==> config.mk <==
export PLATFORM = asap7
export DESIGN_NAME = bus_counter_flat
export DESIGN_NICKNAME = d
export VERILOG_FILES = /design/src/rtl/bus_pkg.sv /design/src/rtl/bus_if.sv /design/src/rtl/bus_counter_core.sv /design/src/rtl/bus_counter.sv /design/src/flat_wrapper.sv
export SDC_FILE = /design/constraint.sdc
export NUM_CORES = 1
export LEC_CHECK = 0
export BUFFER_PORTS_ARGS = -buffer_cell BUFx2_ASAP7_75t_R
export CAP_MARGIN = 10
export CELL_PAD_IN_SITES_DETAIL_PLACEMENT = 1
export CELL_PAD_IN_SITES_GLOBAL_PLACEMENT = 2
export CORE_MARGIN = 1
export CORE_UTILIZATION = 31
export CORNER = BC
export DETAILED_ROUTE_END_ITERATION = 12
export PLACE_DENSITY_LB_ADDON = 0.1
export RECOVER_POWER = 100
export SYNTH_ARGS = -nofsm -noshare
export SYNTH_HDL_FRONTEND = slang
export SYNTH_SLANG_ARGS = --single-unit
export TNS_END_PERCENT = 30
==> constraint.sdc <==
# times in ps, capacitances in fF
create_clock -name clk -period 122 [get_ports clk]
set_input_delay 12.2 -clock clk [delete_from_list [all_inputs] [get_ports clk]]
set_output_delay 12.2 -clock clk [all_outputs]
set_load 2 [all_outputs]
==> src/rtl/bus_pkg.sv <==
// Shared definitions for the bus-attached counter: default width, the
// default data type and the next-count/rollover rule used by the core.
package bus_pkg;

   localparam int DATA_W_DEF = 8;

   typedef logic [DATA_W_DEF-1:0] data_t;

   // Result of one clock step: the next count (masked to the active width)
   // and whether this step rolled the count over to zero.
   typedef struct packed {
      logic [31:0] cnt;
      logic        wrap;
   } step_t;

   // Next count and rollover flag for a counter of 'width' bits (1..32).
   // An enable that is not a clean 1 takes the else branch, so X/Z holds.
   function automatic step_t next_count(input logic [31:0] cnt,
                                        input int unsigned width,
                                        input logic        en);
      step_t       r;
      logic [31:0] mask;
      mask   = (width >= 32) ? 32'hFFFF_FFFF : ((32'd1 << width) - 32'd1);
      r.cnt  = cnt & mask;
      r.wrap = 1'b0;
      if (en) begin
         r.wrap = ((cnt & mask) == mask);
         r.cnt  = (cnt + 32'd1) & mask;
      end
      return r;
   endfunction

endpackage

==> src/rtl/bus_if.sv <==
// Bus carrying the counter's control inputs and published outputs.
// The clock enters as an interface port; everything else is a variable.
interface bus_if #(parameter int DATA_W = 8) (input logic clk);

   logic              rst;
   logic              enable;
   logic [DATA_W-1:0] data;
   logic              wrap;

   modport DUT (
      input  clk,
      input  rst,
      input  enable,
      output data,
      output wrap
   );

   modport TB (
      input  clk,
      output rst,
      output enable,
      input  data,
      input  wrap
   );

endinterface

==> src/rtl/bus_counter_core.sv <==
// Enable-gated up-counter with a one-cycle rollover pulse. Both outputs
// are registered and cleared asynchronously by rst.
module bus_counter_core
   import bus_pkg::*;
#(
   parameter int DATA_W = DATA_W_DEF
) (
   input  logic              clk,
   input  logic              rst,
   input  logic              enable,
   output logic [DATA_W-1:0] data,
   output logic              wrap
);

   logic [DATA_W-1:0] cnt_p0;
   logic              wrap_p0;
   step_t             nxt;

   // The shared step function works on 32 bits; only the low DATA_W bits
   // of its count are registered, the rest is always zero.
   logic              unused_nxt;

   // Next-state calculation from the current count and enable.
   always_comb begin
      nxt        = next_count(32'(cnt_p0), DATA_W, enable);
      unused_nxt = ^nxt;
   end

   // Count register and rollover pulse; reset clears both at once.
   always_ff @(posedge clk or posedge rst) begin
      if (rst) begin
         cnt_p0  <= '0;
         wrap_p0 <= 1'b0;
      end else begin
         cnt_p0  <= nxt.cnt[DATA_W-1:0];
         wrap_p0 <= nxt.wrap;
      end
   end

   assign data = cnt_p0;
   assign wrap = wrap_p0;

   // Simulation check: an unknown enable outside reset is a stimulus bug.
   always @(posedge clk) begin
      if (!rst) begin
         assert (!$isunknown(enable))
            else $warning("bus_counter_core: enable is X/Z outside reset");
      end
   end

endmodule

==> src/rtl/bus_counter.sv <==
// Bus-attached counter peripheral: unpacks the DUT modport onto the core.
module bus_counter
   import bus_pkg::*;
#(
   parameter int DATA_W = DATA_W_DEF
) (
   bus_if.DUT bus
);

   bus_counter_core #(
      .DATA_W (DATA_W)
   ) u_core (
      .clk    (bus.clk),
      .rst    (bus.rst),
      .enable (bus.enable),
      .data   (bus.data),
      .wrap   (bus.wrap)
   );

endmodule

==> src/flat_wrapper.sv <==
// flat-port wrapper written by rule: the top's interface ports become plain ports
module bus_counter_flat import bus_pkg::*;
#(
   parameter int DATA_W = DATA_W_DEF
)
  (clk, bus_rst, bus_enable, bus_data, bus_wrap);
  bus_if #(.DATA_W(DATA_W)) bus_i (.clk(clk));
  input wire logic clk;
  input wire logic [$bits(bus_i.rst)-1:0] bus_rst;
  input wire logic [$bits(bus_i.enable)-1:0] bus_enable;
  output wire logic [$bits(bus_i.data)-1:0] bus_data;
  output wire logic [$bits(bus_i.wrap)-1:0] bus_wrap;
  assign bus_i.rst = bus_rst;
  assign bus_i.enable = bus_enable;
  assign bus_data = bus_i.data;
  assign bus_wrap = bus_i.wrap;
  bus_counter #(.DATA_W(DATA_W)) u_core (.bus(bus_i));
endmodule
==> results.json, run 1 <==
{
  "pin_count": 12,
  "worst_slew_pin_slew_ps": 56.5,
  "p_leak_nw": 4.75,
  "final_cell_mix": "14 x BUFx3, 11 x BUFx2, 9 x DFFASRHQNx1, 9 x TIEHIx1, 6 x INVx2",
  "slew_headroom": 0.824,
  "drt-vias-per-instance": 4.44,
  "drv_cap": 0,
  "layout_setup_ws_ps": -14.3,
  "internal-power_w": 0.000457,
  "yosysWarningCount": 1,
  "drv_slew": 0,
  "drt_first_pass_iters": 2,
  "die_h_um": 6.63,
  "clockRootBuffer": "BUFx2",
  "startpoint_type": "flip-flop",
  "drc_errors": 0,
  "fin_nets": 76,
  "fin_crit_sh": 1.12,
  "syn_inst": 39,
  "clock_latency_ps": 28,
  "min_path_type": "in -> async",
  "tritoncts": "done",
  "critPathMaxStageDelay_ps": 55,
  "violations": "setup timing",
  "peakVddDrop_mv": 12.4,
  "finClkSkew_ps": 1.50,
  "io_buffers": 11,
  "grt_pass1_vias": 482,
  "path_cells": "INVx2 > AND5x2 > AND5x2",
  "postPlaceCellArea_sq_um": 9.42,
  "rsz0062_at_grt": "yes",
  "switching_share": 0.363,
  "drtIter0Drc": 2,
  "wl_um": 132,
  "grt_start_max_net_pins": 10,
  "hold_viol_final": 0,
  "fmax_ghz": 7.34,
  "fillers": 142,
  "path_class": "reg -> reg",
  "grt-ovfl-total": 0,
  "p_total_w": 0.000718,
  "hpwl_um": 111,
  "htree_levels": 1,
  "avgRoutedWirePerCell_um": 1.27,
  "die-area_sq_um": 43.9,
  "grt_first_pass_wirelength_um": 221,
  "combPwrFrac": 0.551,
  "ys_seq_area_frac": 0.514,
  "path_common_cell": "AND5x2",
  "clockPowerShare": 0.114,
  "cp_data_required_time_ps": 137,
  "cts.sinks": 9,
  "syn-cell-area_sq_um": 6.63,
  "cp.arrival_ps": 151,
  "path_delay_family": "flip-flops",
  "syn_avg_cell_area_sq_um": 0.170,
  "p_sw_w": 0.000261,
  "seqPwrFrac": 0.335,
  "power_per_cell_area_nw_per_um2": 72000,
  "final_area_sq_um": 9.97,
  "start_util": 0.335,
  "period_minus_slack_ps": 136,
  "layout_commonest_cell": "BUFx3",
  "clk_pin_slew_ps": 13,
  "outcome": "complete, but fails checks",
  "ant_nets": 0,
  "antenna_cells": 0,
  "ys_ff_latch": 9,
  "num_rows": 16,
  "place.gp.congestion": 0.477,
  "ys_types": 15,
  "area_delta_synth_final_pct": 50.3,
  "numCtsBuffers": 3,
  "vias": 462,
  "cpMaxStageDelayCell": "DFFASRHQNx1",
  "setup_viol": 10,
  "coreArea_sq_um": 19.8,
  "path_buf_inv": 1,
  "clockBufferDepth": 2,
  "track_usage": 0.0433,
  "path_max_fanout": 5,
  "end_kind": "flip-flop",
  "drive_gt1_frac": 0.569,
  "fp.dieW_um": 6.63
}
==> power by group through the flow <==
stage          combinational (W)  sequential [W]  clock (W)
6_report                0.000396        0.000241  0.0000818
5_1_grt                 0.000413        0.000245  0.0000879
4_1_cts                 0.000379        0.000241  0.0000827
3_5_place_dp            0.000372        0.000242          0
3_3_place_gp            0.000369        0.000242          0
2_1_floorplan           0.000223        0.000240          0
==> kinds of logic after synthesis <==
| kind of cell | count (synthesis) | synth area share |
|---|---|---|
| simple gates | 10 | 0.209 |
| compound gates | 1 | 0.0154 |
| xor+xnor | 7 | 0.174 |
| buf+inv | 11 | 0.0813 |
| other cells | 1 | 0.00659 |
| flops | 9 | 0.514 |
==> registers in the layout, summed over array words and instances, names as in the netlist <==
register and flops:
u_core.u_core.wrap 1, u_core.u_core.data 8
==> metal layers <==
| metal | global-route usage | vias up | wire (um) | share of wire |
|---|---|---|---|---|
| M1 | - | 176 | - | - |
| M2 | 0.0856 | 252 | 48 | 0.36 |
| M3 | 0.0771 | 20 | 66 | 0.50 |
| M4 | 0.0314 | 14 | 11 | 0.083 |
| M5 | 0.0221 | 0 | 6 | 0.045 |
| M6 | 0 | 0 | 0 | 0 |
| M7 | 0 | - | 0 | 0 |
==> worst register-to-register path, delay by kind of cell (launching register included) <==
| kind | cells | stage delay (ps) |
|---|---|---|
| flops | 1 | 55 |
| simple gates | 2 | 52 |
| buf+inv | 1 | 16 |
==> through the flow <==
stage               hold slack (ps)  std cells   util  setup WS (ps)  TNS, ps
floorplan                      9.34         47      -          -10.9    -56.4
global placement               24.7         98  0.475          -11.7    -65.2
detailed placement             24.2         98  0.475          -13.3    -67.6
CTS                            6.20        103  0.496          -14.3    -94.7
global route                   6.66        104  0.503          -17.4     -131
finish                         6.10        104  0.503          -14.3    -92.7
==> final timing paths <==
path	start	end	slack (ps)	cells after the start
setup / recovery	u_core.u_core.data[0]$_DFFE_PP0P_	u_core.u_core.wrap$_DFF_PP0_	-14	3
hold / removal	bus_rst	u_core.u_core.data[1]$_DFFE_PP0P_	6	3
setup reg to reg	u_core.u_core.data[0]$_DFFE_PP0P_	u_core.u_core.wrap$_DFF_PP0_	-14	3
hold reg to reg	u_core.u_core.data[7]$_DFFE_PP0P_	u_core.u_core.data[7]$_DFFE_PP0P_	46	2
max in group asynchronous	bus_rst	u_core.u_core.data[7]$_DFFE_PP0P_	105	3
min in group clk	bus_enable	u_core.u_core.data[6]$_DFFE_PP0P_	15	4
==> synthesized netlist by cell type <==
| cell | instances | area share |
|---|---|---|
| AND3x1 | 1 | 0.013 |
| TIEHIx1 | 1 | 0.0066 |
| DFFASRHQNx1 | 9 | 0.51 |
| NOR2x1 | 1 | 0.013 |
| OR2x2 | 1 | 0.013 |
| INVx2 | 4 | 0.035 |
| AND4x1 | 1 | 0.015 |
| OR3x1 | 1 | 0.013 |
| XNOR2x2 | 5 | 0.12 |
| XNOR2x1 | 2 | 0.053 |
| INVx1 | 7 | 0.046 |
| OR4x2 | 1 | 0.018 |
| AND5x2 | 2 | 0.088 |
| OR5x1 | 2 | 0.035 |
| OA21x2 | 1 | 0.015 |
==> timing repair <==
action,CTS,global route
gates resized for setup,3,4
hold endpoints to repair,9,0
pin swaps,3,0
hold buffers,1,0
endpoints found under the setup margin,11,15
setup buffers,0,1
==> final cells by class <==
class | count | area [sq um] | share of cell area
Inverter | 11 | 0.569 | 0.0570
Clock buffer | 4 | 0.292 | 0.0292
Tap cell | 32 | 0.933 | 0.0936
Tie cell | 9 | 0.394 | 0.0395
Multi-Input combinational cell | 18 | 2.64 | 0.265
Sequential cell | 9 | 3.41 | 0.342
Timing Repair Buffer | 21 | 1.74 | 0.174
Note: power is estimated with default switching activity, not from simulation.
==> run 2, diff against run 1 <==
--- a/config.mk
+++ b/config.mk
@@ -9,7 +9,7 @@
 export CAP_MARGIN = 10
 export CELL_PAD_IN_SITES_DETAIL_PLACEMENT = 1
 export CELL_PAD_IN_SITES_GLOBAL_PLACEMENT = 2
-export CORE_MARGIN = 1
+export CORE_MARGIN = 3
 export CORE_UTILIZATION = 31
 export CORNER = BC
 export DETAILED_ROUTE_END_ITERATION = 12
==> constraint.sdc (replaced) <==
# times in ps, capacitances in fF
create_clock -name clk -period 117 [get_ports clk]
set_input_delay 11.7 -clock clk [delete_from_list [all_inputs] [get_ports clk]]
set_output_delay 11.7 -clock clk [all_outputs]
set_load 2 [all_outputs]
==> run 2 against run 1 <==
  * The run still ends with setup timing unresolved
  * Register-to-register slack worse by 3 ps
  * Non-clock buffer count shrank 1
  * Power grew 6.5%
  * Critical path type unchanged
  * Largest cell class unchanged
  * Largest power group unchanged
==> results.json, run 2 (same netlist as run 1, synthesis figures left out) <==
{
  "drive_gt1_frac": 0.592,
  "postCtsSetupBuffers": 0,
  "outcome": "complete, but fails checks",
  "drt_first_pass_iters": 2,
  "htree_levels": 1,
  "use_m4": 0.0111,
  "grt_first_pass_wirelength_um": 234,
  "cts.sinks": 9,
  "start_util": 0.335,
  "tritoncts": "done",
  "cp_data_required_time_ps": 133,
  "antenna_cells": 0,
  "final_cell_mix": "12 x BUFx3, 10 x BUFx2, 9 x DFFASRHQNx1, 9 x TIEHIx1, 8 x INVx2",
  "r2r_start": "u_core.u_core.data[0]$_DFFE_PP0P_",
  "worst_slew_pin_slew_ps": 58.5,
  "fin_nets": 75,
  "cp.arrival_ps": 150,
  "finClkSkew_ps": 1.65,
  "drt-vias-per-instance": 4.49,
  "fmax_ghz": 7.44,
  "path_common_cell": "AND5x2",
  "cpMaxStageDelayCell": "DFFASRHQNx1",
  "largest_register_ff_count": 8,
  "peakVddDrop_mv": 16.9,
  "place.gp.congestion": 0.468,
  "slew_headroom": 0.817,
  "setup_viol": 13,
  "ant_nets": 0,
  "clock_latency_ps": 29,
  "fin_crit_sh": 1.15,
  "final_util": 0.507,
  "critPathMaxStageDelay_ps": 55,
  "end_kind": "flip-flop",
  "setup_tns_ps": -134,
  "clockRootBuffer": "BUFx2",
  "grt_start_max_net_pins": 10,
  "track_usage": 0.0175,
  "numCtsBuffers": 3,
  "startpoint": "u_core.u_core.data[0]$_DFFE_PP0P_",
  "path_cells": "INVx2 > AND5x2 > AND5x2",
  "clockBufferDepth": 2,
  "drv_slew": 0,
  "layout_setup_ws_ps": -17.4,
  "layout_commonest_cell": "BUFx3",
  "grt-ovfl-total": 0,
  "coreArea_sq_um": 19.8,
  "hpwl_um": 130,
  "clk_pin_slew_ps": 14,
  "period_minus_slack_ps": 134,
  "area_delta_synth_final_pct": 51.4,
  "pin_count": 12,
  "p_leak_nw": 4.88,
  "min_path_type": "in -> async",
  "path_class": "reg -> reg",
  "fp.dieW_um": 10.6,
  "power_per_cell_area_nw_per_um2": 76100,
  "avgRoutedWirePerCell_um": 1.49,
  "num_rows": 16,
  "use_m2": 0.0335,
  "rsz0062_at_grt": "yes",
  "busiest_layer": "M2",
  "dp_slack_ps": -17.2,
  "wl_um": 153,
  "violations": "setup timing",
  "vias": 462,
  "grtUsagem3": 0.0314,
  "die_h_um": 10.6,
  "path_max_fanout": 5,
  "die-area_sq_um": 113,
  "io_buffers": 11,
  "grt_pass1_vias": 475,
  "drv_cap": 0,
  "startpoint_type": "flip-flop",
  "drc_errors": 0,
  "drtIter0Drc": 10,
  "hold_viol_final": 0
}
==> run 2: changes by cell type in the layout (fill, tap and decap cells not counted) <==
cell    delta
INVx2      +2
BUFx6f     +2
BUFx2      -1
INVx1      -2
BUFx3      -2
==> run 2: stage by stage <==
stage | hold slack [ps] | instances | cell area (sq um) | power, W
after floorplan | 8.84 | 47 | 6.98 | 0.000482
after global placement | 24.4 | 98 | 9.42 | 0.000644
after detailed placement | 24.7 | 98 | 9.42 | 0.000645
after CTS | 6.28 | 103 | 9.91 | 0.000756
after global routing | 6.72 | 103 | 10.0 | 0.000795
final | 5.26 | 103 | 10.0 | 0.000765
==> run 2: repair_timing <==
action                                  CTS  global route
pin swaps                                 3             2
hold buffers                              1             0
gates resized for setup                   9             3
endpoints found under the setup margin   16            15
hold endpoints to repair                  9             0
==> run 2: worst max-delay path: cells and delay by family, from the launching register on <==
kind	cells	cell delay, ps
buffers and inverters	1	15
AND/OR/NAND/NOR	2	51
flip-flops	1	55
==> run 2: final timing paths <==
path / end / cells past startpoint / slack [ps]
worst max-delay path: u_core.u_core.wrap$_DFF_PP0_ / 3 / -17
worst min-delay path: u_core.u_core.data[5]$_DFFE_PP0P_ / 3 / 5
worst max register to register: u_core.u_core.wrap$_DFF_PP0_ / 3 / -17
worst min register to register: u_core.u_core.data[7]$_DFFE_PP0P_ / 2 / 44
max in group asynchronous: u_core.u_core.data[2]$_DFFE_PP0P_ / 3 / 99
min in group clk: u_core.u_core.data[0]$_DFFE_PP0P_ / 3 / 16
==> run 2: cell type report <==
| type | count | area [sq um] |
|---|---|---|
| Tie cell | 9 | 0.394 |
| Inverter | 11 | 0.598 |
| Sequential cell | 9 | 3.41 |
| Clock buffer | 4 | 0.292 |
| Timing Repair Buffer | 20 | 1.78 |
| Fill cell | 153 | 9.78 |
| Tap cell | 32 | 0.933 |
| Multi-Input combinational cell | 18 | 2.64 |
==> run 2: metal layers <==
layer  wire, um  up-vias
M7            0        -
M6            0        0
M5           11        0
M4            9       11
M3           71       14
M2           61      262
M1            -      175
==> run 2: where the power goes <==
| part | internal [W] | leakage, nW | switching, W |
|---|---|---|---|
| clock | 0.0000452 | 0.174 | 0.0000420 |
| combinational | 0.000244 | 3.64 | 0.000181 |
| sequential | 0.000197 | 1.06 | 0.0000559 |
| total | 0.000486 | 4.88 | 0.000279 |
==> run 3, diff against run 2 <==
--- a/config.mk
+++ b/config.mk
@@ -10,12 +10,14 @@
 export CELL_PAD_IN_SITES_DETAIL_PLACEMENT = 1
 export CELL_PAD_IN_SITES_GLOBAL_PLACEMENT = 2
 export CORE_MARGIN = 3
-export CORE_UTILIZATION = 31
+export CORE_UTILIZATION = 37
 export CORNER = BC
 export DETAILED_ROUTE_END_ITERATION = 12
 export PLACE_DENSITY_LB_ADDON = 0.1
 export RECOVER_POWER = 100
 export SYNTH_ARGS = -nofsm -noshare
 export SYNTH_HDL_FRONTEND = slang
+export SYNTH_HIERARCHICAL = 1
+export SYNTH_MINIMUM_KEEP_SIZE = 0
 export SYNTH_SLANG_ARGS = --single-unit
 export TNS_END_PERCENT = 30
==> constraint.sdc (replaced) <==
# times in ps, capacitances in fF
create_clock -name clk -period 170 [get_ports clk]
set_input_delay 25.5 -clock clk [delete_from_list [all_inputs] [get_ports clk]]
set_output_delay 25.5 -clock clk [all_outputs]
set_load 2 [all_outputs]
==> run 3 against run 2 <==
  * Largest cell class unchanged
  * Critical path type unchanged
  * The run now ends clean
  * Setup slack gained 44 ps
  * Power shrank 41%
  * Combinational power shrank 48%
  * Global-route usage is essentially flat
  * Non-clock buffer count shrank 8
  * Clock skew shrank 0.24 ps
  * Maximum frequency shrank 6.1%
==> results.json, run 3 <==
{
  "grt-ovfl-total": 0,
  "period_minus_slack_ps": 143,
  "yosysWarningCount": 34,
  "die-area_sq_um": 105,
  "power_per_cell_area_nw_per_um2": 50400,
  "numCtsBuffers": 3,
  "drv_slew": 0,
  "synth-main-ff-cell": "DFFASRHQNx1",
  "synth_area_leaders": "DFFASRHQNx1 51%, XNOR2x2 12%, AND5x2 8.8%",
  "track_usage": 0.0176,
  "rsz0062_at_grt": "no",
  "vias": 413,
  "ys_ff_latch": 9,
  "final_cell_mix": "16 x BUFx2, 10 x INVx1, 9 x DFFASRHQNx1, 9 x TIEHIx1, 5 x XNOR2x2",
  "hold_viol_final": 0,
  "r2r_start": "u_core/u_core/data[1]$_DFFE_PP0P_",
  "tritoncts": "done",
  "finClkSkew_ps": 1.41,
  "clockBufferDepth": 2,
  "cp.arrival_ps": 158,
  "io_buffers": 11,
  "ant_nets": 0,
  "die_h_um": 10.2,
  "drtIter0Drc": 27,
  "coreArea_sq_um": 15.7,
  "fillers": 120,
  "setup_viol": 0,
  "fin_nets": 67,
  "ys_types": 15,
  "end_kind": "flip-flop",
  "seq_area_sq_um": 3.41,
  "synthTopCellsByCount": "9 x DFFASRHQNx1, 7 x INVx1, 5 x XNOR2x2",
  "avgRoutedWirePerCell_um": 1.44,
  "synth_top_cell_area_share": 0.514,
  "p_leak_nw": 3.95,
  "drive_gt1_frac": 0.429,
  "multiInputGateArea_sq_um": 2.64,
  "yosysTopAreaCell": "DFFASRHQNx1",
  "cts.sinks": 9,
  "outcome": "finished clean",
  "num_rows": 14,
  "fp.dieW_um": 10.2,
  "cp_data_required_time_ps": 185,
  "slew_headroom": 0.837,
  "startpoint_type": "flip-flop",
  "pin_count": 12,
  "hold_buffers": 0,
  "cts_resized": 0,
  "layout_commonest_cell": "BUFx2",
  "place.gp.congestion": 0.470,
  "layout_setup_ws_ps": 26.9,
  "syn-cell-area_sq_um": 6.63,
  "path_max_fanout": 4,
  "postCtsSetupBuffers": 0,
  "grt_start_max_net_pins": 10,
  "yosysMostFrequentCell": "DFFASRHQNx1",
  "setup_tns_ps": 0,
  "grt_first_pass_wirelength_um": 212,
  "clk_pin_slew_ps": 14,
  "hpwl_um": 116,
  "clock_latency_ps": 29,
  "min_path_type": "in -> async",
  "syn_inst": 39,
  "fin_crit_sh": 0.842,
  "drv_cap": 0,
  "htree_levels": 1,
  "fmax_ghz": 6.99,
  "regToRegEndpoint": "u_core/u_core/wrap$_DFF_PP0_",
  "drt_first_pass_iters": 2,
  "area_delta_synth_final_pct": 34.5,
  "timing.hold.ws_ps": 5.93,
  "synth_async_sr_flop_share": 1.00,
  "wl_um": 131,
  "grt_pass1_vias": 436,
  "peakVddDrop_mv": 8.31,
  "syn_avg_cell_area_sq_um": 0.170,
  "drc_errors": 0,
  "r2r_cells": 3,
  "drt-vias-per-instance": 4.54,
  "largest_register_ff_count": 8,
  "start_util": 0.422,
  "worst_slew_pin_slew_ps": 52.1,
  "dp_slack_ps": 28.2,
  "path_class": "reg -> reg",
  "r2r_setup_slack_ps": 27,
  "clockRootBuffer": "BUFx2",
  "ys_seq_area_frac": 0.514,
  "antenna_cells": 0
}
run 3: cell counts after synthesis:
Identical to the previous run, type by type.
run 3: worst max path at each step:
stage	cells past startpoint	slack, ps	from	end
2_1_floorplan	3	29	u_core/u_core/data[0]$_DFFE_PP0P_	u_core/u_core/wrap$_DFF_PP0_
3_3_place_gp	3	30	u_core/u_core/data[2]$_DFFE_PP0P_	u_core/u_core/data[5]$_DFFE_PP0P_
3_5_place_dp	3	28	u_core/u_core/data[2]$_DFFE_PP0P_	u_core/u_core/data[5]$_DFFE_PP0P_
4_1_cts	3	26	u_core/u_core/data[2]$_DFFE_PP0P_	u_core/u_core/data[5]$_DFFE_PP0P_
5_1_grt	2	22	u_core/u_core/data[1]$_DFFE_PP0P_	bus_data[1]
6_report	3	27	u_core/u_core/data[1]$_DFFE_PP0P_	u_core/u_core/wrap$_DFF_PP0_
run 3: cells by family after synthesis:
logic type | Yosys count | synth area share
buffers and inverters | 11 | 0.0813
flip-flops | 9 | 0.514
AO/OA/AOI/OAI | 1 | 0.0154
other | 1 | 0.00659
XOR/XNOR | 7 | 0.174
AND/OR/NAND/NOR | 10 | 0.209
run 3: power breakdown:
group / switching, W / total [W] / internal [W]
registers: 0.0000315 / 0.000167 / 0.000135
clock network: 0.0000288 / 0.0000599 / 0.0000311
logic: 0.000111 / 0.000223 / 0.000112
run 3: metal layers:
layer  vias up  track usage  wire length [um]
M7           -            0                 0
M4          10       0.0130                16
M6           0            0                 0
M3          24       0.0352                65
M2         220       0.0278                39
M1         159            -                 -
M5           0       0.0104                10
run 3: critical path, stage by stage, from the launching register on:
cell	delay, ps
DFFASRHQNx1	48
INVx1	19
AND5x2	33
AND5x2	29
run 3: per-stage QoR:
stage	cell area (sq um)	power (W)	util	std cells
3_5_place_dp	8.69	0.000403	0.553	87
4_1_cts	8.98	0.000462	0.571	91
3_3_place_gp	8.69	0.000402	0.553	87
6_report	8.92	0.000450	0.568	91
5_1_grt	8.92	0.000470	0.568	91
2_1_floorplan	6.98	0.000332	-	47
run 3: cell type report:
| type | count | area share |
|---|---|---|
| Clock buffer | 4 | 0.0327 |
| Inverter | 11 | 0.0556 |
| Multi-Input combinational cell | 18 | 0.296 |
| Sequential cell | 9 | 0.382 |
| Tap cell | 28 | 0.0915 |
| Tie cell | 9 | 0.0441 |
| Timing Repair Buffer | 12 | 0.0980 |
